This run uses the IHP SG13G2 PDK with a modified .lib file. The gates' delay, capacitance and power values were changed, so the results differ from those of the original IHP SG13G2. The other PDK files (.lef, .gds, wire RC) are unchanged.

--- src/rtl/clk_step_ctrl.sv ---
// Clock-enable and reset controller for the turtle CPU: conditions the board
// inputs, stretches CPU reset and issues bursts of single-cycle enables in manual mode.
module clk_step_ctrl #(
  parameter int DEBOUNCE_CYCLES      = 16,
  parameter int BURST_WIDTH          = 8,
  parameter int RESET_STRETCH_CYCLES = 4
) (
  input  logic                   clk,
  input  logic                   reset,
  input  logic                   reset_btn,
  input  logic                   manual_clk_sw,
  input  logic                   pulse_clk_btn,
  input  logic [BURST_WIDTH-1:0] burst_len,
  output logic                   cpu_clk_en,
  output logic                   cpu_reset,
  output logic                   manual_mode,
  output logic                   busy,
  output logic [BURST_WIDTH-1:0] burst_remaining
);

  localparam int DB_W = $clog2(DEBOUNCE_CYCLES + 1);
  localparam int ST_W = $clog2(RESET_STRETCH_CYCLES + 1);

  typedef enum logic [1:0] {
    RESET_HOLD,
    AUTO,
    MANUAL_IDLE,
    BURST
  } state_t;

  logic [2:0] raw_bus;
  logic [2:0] db_bus;

  assign raw_bus = {pulse_clk_btn, manual_clk_sw, reset_btn};

  // Per input: 2-flop synchroniser, then a flip only after DEBOUNCE_CYCLES+1
  // consecutive differing samples (counter saturates at DEBOUNCE_CYCLES first).
  for (genvar gi = 0; gi < 3; gi++) begin : g_cond
    logic            sync1_reg;
    logic            sync2_reg;
    logic            db_reg;
    logic [DB_W-1:0] cnt_reg;

    always_ff @(posedge clk) begin
      if (reset) begin
        sync1_reg <= 1'b0;
        sync2_reg <= 1'b0;
        db_reg    <= 1'b0;
        cnt_reg   <= '0;
      end else begin
        sync1_reg <= raw_bus[gi];
        sync2_reg <= sync1_reg;
        if (sync2_reg == db_reg) begin
          cnt_reg <= '0;
        end else if (cnt_reg == DB_W'(DEBOUNCE_CYCLES)) begin
          db_reg  <= ~db_reg;
          cnt_reg <= '0;
        end else begin
          cnt_reg <= cnt_reg + DB_W'(1);
        end
      end
    end

    assign db_bus[gi] = db_reg;
  end

  logic rst_db;
  logic mode_db;
  logic pulse_db;
  logic pulse_prev_reg;
  logic pulse_event;

  assign rst_db      = db_bus[0];
  assign mode_db     = db_bus[1];
  assign pulse_db    = db_bus[2];
  assign pulse_event = pulse_db & ~pulse_prev_reg;

  state_t                 state_reg;
  logic [ST_W-1:0]        stretch_reg;
  logic [BURST_WIDTH-1:0] remaining_reg;
  logic [BURST_WIDTH-1:0] burst_load;

  assign burst_load = (burst_len == '0) ? BURST_WIDTH'(1) : burst_len;

  always_ff @(posedge clk) begin
    if (reset) begin
      state_reg      <= RESET_HOLD;
      stretch_reg    <= ST_W'(RESET_STRETCH_CYCLES);
      remaining_reg  <= '0;
      pulse_prev_reg <= 1'b0;
    end else begin
      pulse_prev_reg <= pulse_db;
      if (rst_db) begin
        state_reg     <= RESET_HOLD;
        stretch_reg   <= ST_W'(RESET_STRETCH_CYCLES);
        remaining_reg <= '0;
      end else begin
        case (state_reg)
          RESET_HOLD: begin
            // Leave on the edge where the count would reach zero, so the
            // CPU sees exactly RESET_STRETCH_CYCLES reset cycles after release.
            if (stretch_reg <= ST_W'(1)) begin
              stretch_reg <= '0;
              state_reg   <= mode_db ? MANUAL_IDLE : AUTO;
            end else begin
              stretch_reg <= stretch_reg - ST_W'(1);
            end
          end
          AUTO: begin
            if (mode_db) state_reg <= MANUAL_IDLE;
          end
          MANUAL_IDLE: begin
            if (!mode_db) begin
              state_reg <= AUTO;
            end else if (pulse_event) begin
              state_reg     <= BURST;
              remaining_reg <= burst_load;
            end
          end
          BURST: begin
            if (!mode_db) begin
              state_reg     <= AUTO;
              remaining_reg <= '0;
            end else if (remaining_reg == BURST_WIDTH'(1)) begin
              state_reg     <= MANUAL_IDLE;
              remaining_reg <= '0;
            end else begin
              remaining_reg <= remaining_reg - BURST_WIDTH'(1);
            end
          end
          default: state_reg <= RESET_HOLD;
        endcase
      end
    end
  end

  assign cpu_reset       = (state_reg == RESET_HOLD);
  assign cpu_clk_en      = (state_reg != MANUAL_IDLE);
  assign busy            = (state_reg == BURST);
  assign manual_mode     = mode_db;
  assign burst_remaining = remaining_reg;

endmodule
--- config.mk ---
export PLATFORM = ihp-sg13g2
export DESIGN_NAME = clk_step_ctrl
export DESIGN_NICKNAME = d
export VERILOG_FILES = /design/src/rtl/clk_step_ctrl.sv
export SDC_FILE = /design/constraint.sdc
export NUM_CORES = 1
export LEC_CHECK = 0
export ABC_AREA = 1
export BUFFER_PORTS_ARGS = -buffer_cell sg13g2_buf_2
export CORE_MARGIN = 35
export CORE_UTILIZATION = 35
export CTS_CLUSTER_DIAMETER = 30
export CTS_CLUSTER_SIZE = 4
export DETAILED_ROUTE_END_ITERATION = 8
export LIB_FILES = /design/modified/sg13g2_stdcell_typ_1p20V_25C.lib
export SLEW_MARGIN = 20
export SYNTH_ARGS = -nofsm -noshare
export SYNTH_HDL_FRONTEND = slang
export SYNTH_SLANG_ARGS = --single-unit
export TNS_END_PERCENT = 1
--- constraint.sdc ---
create_clock -name clk -period 1.8 [get_ports clk]
set_input_delay 0 -clock clk [delete_from_list [all_inputs] [get_ports clk]]
set_output_delay 0 -clock clk [all_outputs]
set_load 0.05 [all_outputs]
--- ihp-sg13g2_excerpts/config.mk ---
# From ihp-sg13g2/config.mk (excerpt)
# A value set with ?= is a default, which the design's own settings replace.
export DONT_USE_CELLS += \
sg13g2_lgcp_1 \
sg13g2_sighold \
sg13g2_slgcp_1 \
sg13g2_dfrbp_2
export IO_PLACER_V ?= Metal2
export IO_PLACER_H ?= Metal3
export MIN_ROUTING_LAYER    ?= Metal2
export MAX_ROUTING_LAYER    ?= Metal5
--- ihp-sg13g2_excerpts/tech.lef ---
# From ihp-sg13g2/lef/sg13g2_tech.lef (excerpt)
LAYER Metal1
  TYPE ROUTING ;
  DIRECTION HORIZONTAL ;
  PITCH 0.42 ;
  WIDTH 0.16 ;
END Metal1
LAYER Metal2
  TYPE ROUTING ;
  DIRECTION VERTICAL ;
  PITCH 0.48 ;
  WIDTH 0.20 ;
END Metal2
LAYER Metal3
  TYPE ROUTING ;
  DIRECTION HORIZONTAL ;
  PITCH 0.42 ;
  WIDTH 0.20 ;
END Metal3
LAYER Metal4
  TYPE ROUTING ;
  DIRECTION VERTICAL ;
  PITCH 0.48 ;
  WIDTH 0.20 ;
END Metal4
LAYER Metal5
  TYPE ROUTING ;
  DIRECTION HORIZONTAL ;
  PITCH 0.42 ;
  WIDTH 0.20 ;
END Metal5
# From ihp-sg13g2/lef/sg13g2_stdcell.lef (excerpt)
SITE CoreSite
  CLASS CORE ;
  SIZE 0.48 BY 3.78 ;
END CoreSite
--- ihp-sg13g2_excerpts/setRC.tcl ---
# From ihp-sg13g2/setRC.tcl (excerpt)
# kohm/um and pF/um, for estimates until the routed wires are extracted.
set_layer_rc -layer Metal2 -resistance 2.53519E-03 -capacitance 1.69121E-04
set_layer_rc -layer Metal3 -resistance 1.54329E-03 -capacitance 1.82832E-04
set_layer_rc -layer Metal4 -resistance 6.31424E-04 -capacitance 1.66454E-04
set_layer_rc -layer Metal5 -resistance 6.84051E-04 -capacitance 8.57431E-05
set_wire_rc -signal -resistance 2.07259E-03 -capacitance 1.73072E-04
set_wire_rc -clock -resistance 2.48603E-03 -capacitance 1.44812E-04
--- ihp-sg13g2_excerpts/modified/cells.lib ---
/* Modified .lib (not the original IHP SG13G2 values) */
/* Excerpt of the modified library that the flow read. It holds, for a selection of cell families,
   the type with the most instances after synthesis of run 1. Some cells of the worst setup path
   after synthesis of run 1 are included. Some of that path's arcs have their delay table, with only
   the index points near the path's slews and loads. Where several tables fit an arc's edges, the
   slowest sets its delay; tables that set no delay on this path are left out. The other tables are
   samples, cut to their first index points. Everything else is left out. */
/* /design/modified/sg13g2_stdcell_typ_1p20V_25C.lib (modified) */
library (sg13g2_stdcell_typ_1p20V_25C) {
  delay_model : table_lookup;
  capacitive_load_unit (1,pf);
  leakage_power_unit : "1pW";
  time_unit : "1ns";
  voltage_unit : "1V";
  input_threshold_pct_fall : 50;
  input_threshold_pct_rise : 50;
  nom_voltage : 1.2;
  output_threshold_pct_fall : 50;
  output_threshold_pct_rise : 50;
  slew_lower_threshold_pct_fall : 20;
  slew_lower_threshold_pct_rise : 20;
  slew_upper_threshold_pct_fall : 80;
  slew_upper_threshold_pct_rise : 80;
  power_lut_template (POWER_7x7ds1) {
    variable_1 : input_transition_time;
    variable_2 : total_output_net_capacitance;
  }
  lu_table_template (TIMING_DELAY_7x7ds1) {
    variable_1 : input_net_transition;
    variable_2 : total_output_net_capacitance;
  }
  power_lut_template (passive_POWER_7x1ds1) {
    variable_1 : input_transition_time;
  }
  cell (sg13g2_a21oi_1) {
    area : 9.072;
    cell_leakage_power : 84.713;
    pin (Y) {
      direction : "output";
      function : "!((A1*A2)+B1)";
    }
    pin (A1) {
      direction : "input";
      capacitance : 0.00325503;
    }
    pin (A2) {
      direction : "input";
      capacitance : 0.00329345;
    }
    pin (B1) {
      direction : "input";
      capacitance : 0.00310855;
    }
  }
  cell (sg13g2_a21oi_2) {
    area : 14.5152;
    pin (Y) {
      direction : "output";
      function : "!((A1*A2)+B1)";
      timing () {
        related_pin : "B1";
        timing_sense : negative_unate;
        timing_type : combinational;
        when : "(A1 * !A2)";
        cell_rise (TIMING_DELAY_7x7ds1) {
          index_1 ("0.0966, 0.174");
          index_2 ("0.001, 0.0468");
          values ( \
            "0.0812468, 0.261294", \
            "0.0998377, 0.302992" \
          );
        }
      }
    }
    pin (A1) {
      direction : "input";
      capacitance : 0.00627808;
    }
    pin (A2) {
      direction : "input";
      capacitance : 0.0065667;
    }
    pin (B1) {
      direction : "input";
      capacitance : 0.00609132;
    }
  }
  cell (sg13g2_buf_1) {
    area : 7.2576;
    cell_leakage_power : 79.4282;
    pin (X) {
      direction : "output";
      function : "A";
      timing () {
        related_pin : "A";
        timing_sense : positive_unate;
        timing_type : combinational;
        cell_rise (TIMING_DELAY_7x7ds1) {
          index_1 ("0.0186, 0.0966");
          index_2 ("0.001, 0.0234, 0.039");
          values ( \
            "0.0636172, 0.147603, 0.20338", \
            "0.106207, 0.191012, 0.24688" \
          );
        }
      }
    }
    pin (A) {
      direction : "input";
      capacitance : 0.0026708;
    }
  }
  cell (sg13g2_dfrbpq_1) {
    area : 48.9888;
    cell_leakage_power : 296.099;
    pin (Q) {
      direction : "output";
      function : "IQ";
      timing () {
        related_pin : "CLK";
        timing_sense : non_unate;
        timing_type : rising_edge;
        cell_fall (TIMING_DELAY_7x7ds1) {
          index_1 ("0.0186, 0.0966");
          index_2 ("0.001, 0.0234, 0.039");
          values ( \
            "0.158914, 0.215392, 0.251043", \
            "0.197651, 0.254259, 0.290051" \
          );
        }
      }
    }
    pin (CLK) {
      direction : "input";
      capacitance : 0.00307434;
      internal_power () {
        rise_power (passive_POWER_7x1ds1) {
          index_1 ("0.0186, 0.0966");
          values ( \
            "0.00773276, 0.00746235" \
          );
        }
      }
    }
    pin (D) {
      direction : "input";
      capacitance : 0.00157578;
    }
    pin (RESET_B) {
      direction : "input";
      capacitance : 0.00564619;
    }
    ff (IQ,IQN) {
      clear : "RESET_B'";
      clocked_on : "CLK";
      next_state : "D";
    }
  }
  cell (sg13g2_inv_1) {
    area : 5.4432;
    cell_leakage_power : 64.8933;
    pin (Y) {
      direction : "output";
      function : "!(A)";
      timing () {
        related_pin : "A";
        timing_sense : negative_unate;
        timing_type : combinational;
        cell_fall (TIMING_DELAY_7x7ds1) {
          index_1 ("0.174, 0.3294, 0.6408, 1.263");
          index_2 ("0.001, 0.0234, 0.039");
          values ( \
            "0.0574638, 0.17316, 0.223636", \
            "0.0729236, 0.231238, 0.296352", \
            "0.0941256, 0.317025, 0.405252", \
            "0.121889, 0.435975, 0.562177" \
          );
        }
      }
      internal_power () {
        related_pin : "A";
        rise_power (POWER_7x7ds1) {
          index_1 ("0.0186, 0.0966");
          index_2 ("0.001, 0.0234, 0.039");
          values ( \
            "0.00104768, 0.00134725, 0.00134313", \
            "0.00104736, 0.00118049, 0.00123338" \
          );
        }
      }
    }
    pin (A) {
      direction : "input";
      capacitance : 0.00344094;
    }
  }
  cell (sg13g2_nand2_1) {
    area : 7.2576;
    cell_leakage_power : 56.8719;
    pin (Y) {
      direction : "output";
      function : "!(A*B)";
      timing () {
        related_pin : "A";
        timing_sense : negative_unate;
        timing_type : combinational;
        cell_rise (TIMING_DELAY_7x7ds1) {
          index_1 ("0.0186, 0.0966");
          index_2 ("0.001, 0.0234");
          values ( \
            "0.029079, 0.111181", \
            "0.0559432, 0.165777" \
          );
        }
      }
    }
    pin (A) {
      direction : "input";
      capacitance : 0.00308795;
    }
    pin (B) {
      direction : "input";
      capacitance : 0.00318659;
    }
  }
  cell (sg13g2_nor2_1) {
    area : 7.2576;
    cell_leakage_power : 89.5574;
    pin (Y) {
      direction : "output";
      function : "!(A+B)";
      timing () {
        related_pin : "A";
        timing_sense : negative_unate;
        timing_type : combinational;
        cell_rise (TIMING_DELAY_7x7ds1) {
          index_1 ("0.0186, 0.0966, 0.174");
          index_2 ("0.039, 0.0648");
          values ( \
            "0.283712, 0.443749", \
            "0.317651, 0.478336", \
            "0.34822, 0.50901" \
          );
        }
      }
      timing () {
        related_pin : "B";
        timing_sense : negative_unate;
        timing_type : combinational;
        cell_fall (TIMING_DELAY_7x7ds1) {
          index_1 ("0.0186, 0.0966");
          index_2 ("0.001, 0.0234");
          values ( \
            "0.0236938, 0.0796398", \
            "0.0466522, 0.129363" \
          );
        }
      }
      internal_power () {
        related_pin : "B";
        rise_power (POWER_7x7ds1) {
          index_1 ("0.0186, 0.0966, 0.174");
          index_2 ("0.001, 0.0234, 0.039");
          values ( \
            "0.0011594, 0.00137625, 0.00137755", \
            "0.0011161, 0.00124478, 0.00126322", \
            "0.00119608, 0.0012333, 0.00124318" \
          );
        }
      }
    }
    pin (A) {
      direction : "input";
      capacitance : 0.00301027;
    }
    pin (B) {
      direction : "input";
      capacitance : 0.00288987;
    }
  }
  cell (sg13g2_o21ai_1) {
    area : 9.072;
    cell_leakage_power : 91.1808;
    pin (Y) {
      direction : "output";
      function : "!((A1+A2)*B1)";
      timing () {
        related_pin : "A1";
        timing_sense : negative_unate;
        timing_type : combinational;
        cell_rise (TIMING_DELAY_7x7ds1) {
          index_1 ("0.0186, 0.0966, 0.174");
          index_2 ("0.001, 0.0234, 0.039");
          values ( \
            "0.0949149, 0.31755, 0.469997", \
            "0.135395, 0.363565, 0.516414", \
            "0.161715, 0.402946, 0.556355" \
          );
        }
      }
    }
    pin (A1) {
      direction : "input";
      capacitance : 0.0034727;
    }
    pin (A2) {
      direction : "input";
      capacitance : 0.00344082;
    }
    pin (B1) {
      direction : "input";
      capacitance : 0.00330592;
    }
  }
  cell (sg13g2_tiehi) {
    area : 7.2576;
    cell_leakage_power : 33.0977;
    pin (L_HI) {
      direction : "output";
      function : "1";
    }
  }
  cell (sg13g2_xor2_1) {
    area : 14.5152;
    cell_leakage_power : 123.827;
    pin (X) {
      direction : "output";
      function : "(A^B)";
      timing () {
        related_pin : "A";
        timing_sense : non_unate;
        timing_type : combinational;
        cell_rise (TIMING_DELAY_7x7ds1) {
          index_1 ("0.0186, 0.0966");
          index_2 ("0.001, 0.0234, 0.039");
          values ( \
            "0.0839785, 0.272654, 0.401877", \
            "0.124896, 0.319987, 0.449631" \
          );
        }
      }
    }
    pin (A) {
      direction : "input";
      capacitance : 0.00557291;
    }
    pin (B) {
      direction : "input";
      capacitance : 0.00498154;
    }
  }
}
Results with the modified .lib:
Word-level counts from Yosys, hierarchy flattened
Index checks and enable logic that the tools add are counted.

cells by class
  add/subtract/negate cells = 5
  order comparisons = 1
  equality and inequality tests = 17
  multiplexer cells = 15
  bitwise gates (word level) = 8
  reductions and logical operators = 12

operators with widths
  cell                   number
  $mux W8                5
  $pmux W8 S2            1
  $add A5 B1 Y5 const B  3
  $eq A5 B5 Y1 const B   3
  $mux W2                7
  $reduce_or A3 Y1       3
  $eq A8 B1 Y1 const B   1
  $logic_not A8 Y1       1
  $ne A2 B2 Y1 const B   4
  $pmux W2 S4            1
  $sub A8 B1 Y8 const B  1
  $not A1 Y1             7
  $reduce_and A2 Y1      3
  $eq A2 B2 Y1 const B   2
  $reduce_and A4 Y1      1
  $eq A1 B1 Y1           3
  $le A3 B1 Y1 const B   1
  $mux W3                1
  $ne A3 B2 Y1 const B   1
  $ne A3 B3 Y1 const B   1
  $reduce_and A3 Y1      1
  $sub A3 B1 Y3 const B  1
  $eq A2 B1 Y1 const B   1
  $logic_not A2 Y1       1
  4 further kinds        4

word-level totals
  register bits = 38
  output and inout bits = 12

Depth between registers and ports, before layout
Gate-level depths: netlist of run 1.

  depth in word-level cells = 5
  mapped depth = 9

Worst setup path before layout of run 1
OpenSTA, ideal clock, no wires.

  path kind = reg-to-reg
  start = register state_reg[1]
  end = register state_reg[0]
  data arrival time = 1.220 ns
  required time = 1.675 ns
  path slack = 0.455 ns
  stages on the path, launching flop included = 8
  clock period less this slack = 1.345 ns
  cells stage by stage = dfrbpq_1 > nor2_1 > inv_1 > a21oi_2 > nor2_1 > nor2_1 > nor2_1 > nor2b_2

on the way
  cells in the longest elaborated chain, start to end = 3

ends and longest elaborated chain
  element                      line  source
  from (decl)                  78    state_t state_reg;
  from (signal assigned)       104   state_reg <= mode_db ? MANUAL_IDLE : AUTO;
  $logic_not A2 Y1 *           --
  net cpu_reset                15    output logic cpu_reset,
  $ne A2 B1 Y1 (no line)       --
  $reduce_and A4 Y1 (no line)  --

Mark *: on every way through the listed nets, which the timed path passes. The rest lies on a longest branch.
A chain may end at the register's enable or synchronous reset.

Final worst setup path of run 1
  start = register g_cond[2].db_reg
  end = register remaining_reg[0] (netlist: burst_remaining[0])

on the way
  cells in the longest elaborated chain, start to end = 3

ends and longest elaborated chain
  element                      line  source
  from (decl)                  41    logic db_reg;
  from (signal assigned)       56    db_reg <= ~db_reg;
  $and A1 B1 Y1                76    assign pulse_event = pulse_db & ~pulse_prev_reg;
  $ne A2 B2 Y1 (no line)       --
  $reduce_and A3 Y1 (no line)  --
  to (signal assigned)         117   remaining_reg <= burst_load;
  to (signal assigned)         128   remaining_reg <= remaining_reg - BURST_WIDTH'(1);
  to (decl)                    80    logic [BURST_WIDTH-1:0] remaining_reg;

Every way passes these cells.

Cells and area after synthesis of run 1, for the excerpt's cell types
cells by type
  cell type                      number  area of all instances (sq um)
  nor2_1                         54      391.9
  dfrbpq_1                       38      1,861.6
  inv_1                          37      201.4
  a21oi_1                        20      181.4
  nand2_1                        16      116.1
  xor2_1                         3       43.5
  o21ai_1                        3       27.2
  buf_1                          2       14.5
  a21oi_2                        1       14.5
  tiehi                          1       7.3
  types not in the excerpt (12)  72      693.1
  total                          247     3,552.6

Worst setup path after synthesis of run 1, arc by arc
OpenSTA, ideal clock, no wires.

launch
  path kind = reg-to-reg
  clock arrival at the launching flip-flop = 0.0000 ns

arcs
  cell type  pins    edges       slew at the input (ns)  fanout  load capacitance (pF)  cell delay (ns)
  dfrbpq_1   CLK->Q  rise->fall  0.0000                  4       0.0219                 0.2024
  nor2_1     A->Y    fall->rise  0.0767                  3       0.0566                 0.4186
  inv_1      A->Y    rise->fall  0.5121                  3       0.0124                 0.1855
  a21oi_2    B1->Y   fall->rise  0.1442                  4       0.0124                 0.1408
  nor2_1     A->Y    rise->fall  0.1167                  2       0.0059                 0.0781
  nor2_1     B->Y    fall->rise  0.0513                  1       0.0030                 0.0617
  nor2_1     B->Y    rise->fall  0.0536                  1       0.0026                 0.0389
  nor2b_2    B_N->Y  fall->fall  0.0529                  1       0.0016                 0.0940

at the end point
  data arrival time = 1.2200 ns
  required time = 1.6746 ns
  path slack = 0.4546 ns

Results with the modified .lib:
==> flow_summary_export.csv, run 1 <==
group,metric,value,unit
run_status,outcome,"complete, no violations",
clock_tree,cts_tree,"done",
critical_path,cp-end-kind,"flip-flop",
grt,grt_pass1_wl,9266,um
yosys,synth_area_leader_cell,"dfrbpq_1",
yosys,synth_top_area_share,52.40,%
grt,track_usage,2.817,%
final_layout,drive_gt1_share,15.15,%
critical_path,cp_data_arrival_time,1520,ps
critical_path,critPathMaxFanout,8,
yosys,synth_common_cells,"nor2_1, dfrbpq_1, inv_1",
placed_design,port_buffers,24,
floorplanning,die_x,170.8,um
power_and_ir_drop,pwr-share-seq,60.5,%
detailed_routing,detail_route.first_pass.iterations,4,
critical_path,worst-setup-path-type,"flip-flop to flip-flop",
yosys,yosysSeqAreaShare,52.40,%
power_and_ir_drop,p_int,1.072,mW
clock_tree,cts_hold_buffers,9,
yosys,ys.flop_type,"dfrbpq_1",
power_and_ir_drop,combPwrFrac,13.3,%
floorplanning,rows,25,
yosys,synth.avg_cell_area,14.38,um^2
floorplanning,core_region_area,9480,um^2
timing,fin_worst_skew,5.527,ps
placed_design,dp_hpwl,4690,um
clock_tree,clock_sinks,38,
timing,period_needed,1328,ps
grt,gr-total-overflow,0,
placed_design,placed_cells,310,
critical_path,path_cells,"inv_1 -> nor2_1 -> inv_1 -> nor3_2 -> nor2_2 -> buf_1 -> inv_2 -> o21ai_1 -> nor2_1 -> nor2b_1",
power_and_ir_drop,clockPowerShare,26.2,%
critical_path,cp_slowest_cell,"dfrbpq_1",
final_layout,num_antenna_cells,0,
critical_path,startpoint_type,"flip-flop",
yosys,synth_area_leaders,"dfrbpq_1, nor2_1, nor3_1",
clock_tree,cts_root_buf,"buf_4",
timing,max_clock_freq,753.1,MHz
critical_path,path_buf_inv,4,
grt,gr-usage-metal2,6.317,%
clock_tree,cts_buffers,9,
critical_path,max_stage_delay,220,ps
timing,finalCritPeriodShare,73.77,%
yosys,synth_warnings,1,
grt,busiest_layer,"Metal2",
grt,antenna_found_initial,0,
yosys,synth_cell_types,22,
floorplanning,start_util,37.47,%
timing,finalHoldViolations,0,
timing,slew_viol_final,0,
clock_tree,clk_pin_slew,60,ps
grt,grt_use_metal4,0,%
worst_hold_path,min_path_type,"primary input to flip-flop",
critical_path,critPathRequiredTime,2000,ps
timing,setup_viol,0,
final_layout,areaGrowthSynthToFinish,22.42,%
timing,max_slew_margin,90.10,%
timing,worst_slew_pin_slew,248.2,ps
floorplanning,taps,0,
detailed_routing,ant_nets,0,
grt,grt_pass1_vias,1580,
detailed_routing,drtIter0Drc,72,
detailed_routing,wl,5874,um
detailed_routing,vias_per_cell,4.852,
detailed_routing,wl_per_cell,17.80,um
detailed_routing,num_vias,1601,
final_layout,instances_no_fill,330,
placed_design,place.gp.congestion,0.5247,
timing,rsz0062_at_grt,"no",
job,cap_viol_max_count,0,
yosys,syn_area,3553,um^2
yosys,postSynthCellCount,247,
grt,grt_max_degree,9,
detailed_routing,drc_errors,0,
power_and_ir_drop,swShare,24.91,%
floorplanning,die_area,29160,um^2
timing,fin_setup_tns,0,ps
power_and_ir_drop,cellLeakagePower,201.6,nW
floorplanning,die_h,170.8,um
timing,fin_hold_ws,13.44,ps
power_and_ir_drop,p_switching,355.7,uW
clock_tree,clk_path_buf_depth,2,
grt,use_metal3,5.064,%
yosys,synth.most_common_cell,"nor2_1",
power_and_ir_drop,ir_drop,1646,uV
yosys,synth-seq-cells,38,
timing,drv_fanout,0,
clock_tree,postCtsSetupRepairBufs,0,
final_layout,nNetsFinal,343,
final_layout,largest_reg_flops,15,
power_and_ir_drop,pwr_density_cell,328.3,nW/um^2
clock_tree,htreeDepth,3,
clock_tree,cts_resized,0,
critical_path,crit_family,"buffers and inverters",
clock_tree,clkLatencyLatePin,310,ps
floorplanning,pin_count,25,
==> metal layers <==
| metal | wire length, um | part of all wire, % |
|---|---|---|
| Metal3 | 2819 | 48 |
| Metal2 | 2914 | 50 |
| Metal4 | 139 | 2.4 |
| Metal5 | 0 | 0 |
==> area by class of cell <==
| class | count | area [um^2] |
|---|---|---|
| fillers | 585 | 5131 |
| flip-flops and latches | 38 | 1862 |
| multi-input cells | 166 | 1442 |
| repair buffers | 37 | 393.7 |
| tie cells | 38 | 275.8 |
| inverters | 40 | 226.8 |
| clock buffers | 11 | 148.8 |
==> worst min-delay path, stage by stage <==
cell and delay, ps:
buf_2 110, nor2_1 80, nor2b_2 100
==> cell families after synthesis <==
group | count (synthesis) | share of synthesized area, %
AND/OR/NAND/NOR | 138 | 32.79
buffers and inverters | 42 | 6.793
flip-flops | 38 | 52.40
AO/OA/AOI/OAI | 25 | 6.587
XOR/XNOR | 3 | 1.226
other | 1 | 0.2043
==> cell usage in the layout, fill, tap and decap left out, drive strengths merged <==
cell,n
dlygate4sd3,9
xor2,3
nor4,2
buf,39
nor2b,24
nand2b,2
a22oi,1
inv,40
nor3,26
nor2,58
a21oi,21
dfrbpq,38
nand3,8
nand2,18
o21ai,3
tiehi,38
==> worst paths after layout <==
| check | start | slack, ps | endpoint | cells after the start |
|---|---|---|---|---|
| min reg2reg | g_cond[1].sync1_reg | 270 | g_cond[1].sync2_reg | 1 |
| max | g_cond[2].db_reg | 470 | burst_remaining[0] | 10 |
| min | reset | 10 | state_reg[1] | 3 |
| max reg2reg | g_cond[2].db_reg | 470 | burst_remaining[0] | 10 |
==> through the flow <==
stage	total power, mW	util (%)	cell area [um^2]	worst slack, ps
finish	1.428	45.88	4349	472.1
global route	1.511	45.88	4349	330.1
CTS	1.446	45.88	4349	475.9
detailed placement	1.057	42.76	4053	493.1
global placement	1.050	42.76	4053	494.2
floorplan	1.008	-	3821	454.6
==> power groups by stage <==
stage | Combinational (mW) | Sequential (mW) | Clock (mW)
floorplan | 0.136 | 0.871 | 0
CTS | 0.191 | 0.863 | 0.392
global route | 0.221 | 0.866 | 0.424
finish | 0.190 | 0.864 | 0.375
global placement | 0.175 | 0.875 | 0
detailed placement | 0.181 | 0.876 | 0
Power figures use the tool's default switching activity.
==> run 2: changes to the inputs <==
==> constraint.sdc (replaced) <==
create_clock -name clk -period 1.1 [get_ports clk]
set_input_delay 0 -clock clk [delete_from_list [all_inputs] [get_ports clk]]
set_output_delay 0 -clock clk [all_outputs]
set_load 0.05 [all_outputs]
Results with the modified .lib:
==> run 2 against run 1 <==
  * The run now ends with setup timing unresolved
  * Utilization rose by 3.1 points
  * Clock power rose by 82%
  * Combinational power rose by 79%
  * Total power rose by 71%
  * Critical path depth fell by 1
  * Final cell count rose by 5.5%
  * Worst setup slack got worse by 480 ps
  * Global-route usage rose by 0.13 points
  * Sequential power rose by 64%
  * Fmax rose by 20%
  * Sequential cell count did not move
  * Hold slack improved by 14 ps
  * Largest cell class unchanged
==> flow_summary_export.csv, run 2 (synthesis results as in run 1) <==
group,metric,value,unit
run_status,outcome,"finished with violations",
run_status,violations,"setup timing",
final_layout,largest_reg_flops,15,
timing,rsz0062_at_grt,"yes",
critical_path,critPathRequiredTime,1310,ps
timing,fin_setup_tns,-12.03,ps
placed_design,post-place-ws,-14.06,ps
final_layout,num_antenna_cells,0,
placed_design,dp_hpwl,4812,um
timing,period_needed,1107,ps
job,cap_viol_max_count,0,
critical_path,r2r_slack,-7,ps
clock_tree,htreeDepth,3,
timing,drv_fanout,0,
floorplanning,pin_count,25,
power_and_ir_drop,combPwrFrac,13.9,%
final_layout,layout_commonest_cell,"nor2_1",
final_layout,areaGrowthSynthToFinish,30.64,%
detailed_routing,num_vias,1683,
floorplanning,die_h,170.8,um
placed_design,port_buffers,24,
grt,track_usage,2.952,%
timing,layout_setup_ws,-7.028,ps
detailed_routing,detail_route.first_pass.iterations,4,
final_layout,instances_no_fill,348,
timing,max_slew_margin,89.78,%
final_layout,nNetsFinal,356,
timing,fin_hold_ws,27.80,ps
clock_tree,clkLatencyLatePin,320,ps
timing,finalCritPeriodShare,100.6,%
grt,grt_pass1_vias,1755,
final_layout,utilization,48.96,%
timing,fin_worst_skew,9.503,ps
final_layout,final_cell_mix,"nor2_1, tiehi, inv_1",
clock_tree,cts_buffers,9,
power_and_ir_drop,swShare,25.77,%
power_and_ir_drop,pwr_density_cell,526.0,nW/um^2
critical_path,cp_data_arrival_time,1320,ps
power_and_ir_drop,ir_drop,3005,uV
critical_path,worst-setup-path-type,"flip-flop to flip-flop",
grt,gr-total-overflow,0,
worst_hold_path,min_path_type,"primary input to flip-flop",
grt,grt_pass1_wl,9828,um
critical_path,r2r-start,"g_cond[2].db_reg",
clock_tree,cts_root_buf,"buf_4",
placed_design,place_area,4142,um^2
final_layout,fin_area,4641,um^2
floorplanning,die_x,170.8,um
critical_path,worst_r2r_path_depth,9,
critical_path,worstReg2RegEnd,"burst_remaining[6]",
critical_path,startpoint_type,"flip-flop",
critical_path,critPathMaxFanout,6,
final_layout,drive_gt1_share,22.41,%
detailed_routing,metal3_length,2948,um
power_and_ir_drop,cellLeakagePower,195.3,nW
detailed_routing,drc_errors,0,
detailed_routing,vias_per_cell,4.836,
floorplanning,start_util,37.47,%
clock_tree,cts_tree,"done",
detailed_routing,wl_metal2,3279,um
timing,setup_viol,2,
timing,finalHoldViolations,0,
power_and_ir_drop,clockPowerShare,28.0,%
critical_path,crit_start,"g_cond[2].db_reg",
floorplanning,die_area,29160,um^2
detailed_routing,drtIter0Drc,68,
power_and_ir_drop,p_switching,629.1,uW
placed_design,placed_cells,318,
detailed_routing,ant_nets,0,
floorplanning,core_region_area,9480,um^2
floorplanning,rows,25,
critical_path,worstSetupEndpoint,"burst_remaining[6]",
power_and_ir_drop,pwr-share-seq,58.1,%
placed_design,place.gp.congestion,0.5285,
clock_tree,clk_path_buf_depth,2,
detailed_routing,wl_per_cell,17.99,um
timing,slew_viol_final,0,
power_and_ir_drop,finalPower,2.441,mW
timing,max_clock_freq,903.3,MHz
clock_tree,clk_pin_slew,60,ps
grt,grt_max_degree,9,
clock_tree,clock_sinks,38,
floorplanning,taps,0,
grt,antenna_found_initial,0,
detailed_routing,wl_metal4,31,um
critical_path,cp-end-kind,"flip-flop",
detailed_routing,wl,6260,um
timing,worst_slew_pin_slew,256.3,ps
power_and_ir_drop,p_int,1.812,mW
==> run 2: worst min path at each step <==
stage | to | slack (ps) | cells after the start | startpoint
final | burst_remaining[5] | 30 | 5 | burst_len[5]
after global routing | burst_remaining[3] | 40 | 5 | burst_len[3]
after CTS | burst_remaining[6] | 4 | 4 | burst_len[6]
after detailed placement | g_cond[2].sync1_reg | 180 | 2 | pulse_clk_btn
after global placement | g_cond[0].sync1_reg | 180 | 2 | reset_btn
after floorplan | g_cond[0].sync1_reg | 100 | 1 | reset_btn
==> run 2: per-layer routing <==
layer	share of wire [%]	track usage, %
Metal5	0	0
Metal4	0.50	0
Metal3	47	5.365
Metal2	52	6.546
==> run 2: what timing repair did <==
action / CTS / global route
setup buffers: 0 / 4
hold endpoints to repair: 9 / 1
hold buffers: 9 / 1
resized for setup: 5 / 20
pin swaps: 0 / 8
setup endpoints to repair: 7 / 17
==> run 2: final cells by class <==
cell class,instances,area [um^2]
fill,566,4839
clock buffer,16,185.1
sequential,38,1872
tie,38,275.8
multi-input combinational,166,1515
timing repair buffer,50,558.8
inverter,40,234.1
==> run 2: worst max-delay path: stages, from the launching register on <==
cell	delay, ps
dfrbpq_2	210
inv_2	40
nor2_2	70
inv_2	40
nor3_2	130
nor2_2	130
buf_8	150
a21oi_2	70
nor2b_2	120
nor2b_1	30
==> run 2: power groups by stage <==
| stage | clock, mW | sequential [mW] | combinational [mW] |
|---|---|---|---|
| floorplan | 0 | 1.43 | 0.224 |
| global placement | 0 | 1.44 | 0.295 |
| detailed placement | 0 | 1.44 | 0.300 |
| CTS | 0.708 | 1.42 | 0.319 |
| global route | 0.769 | 1.43 | 0.391 |
| finish | 0.683 | 1.42 | 0.340 |
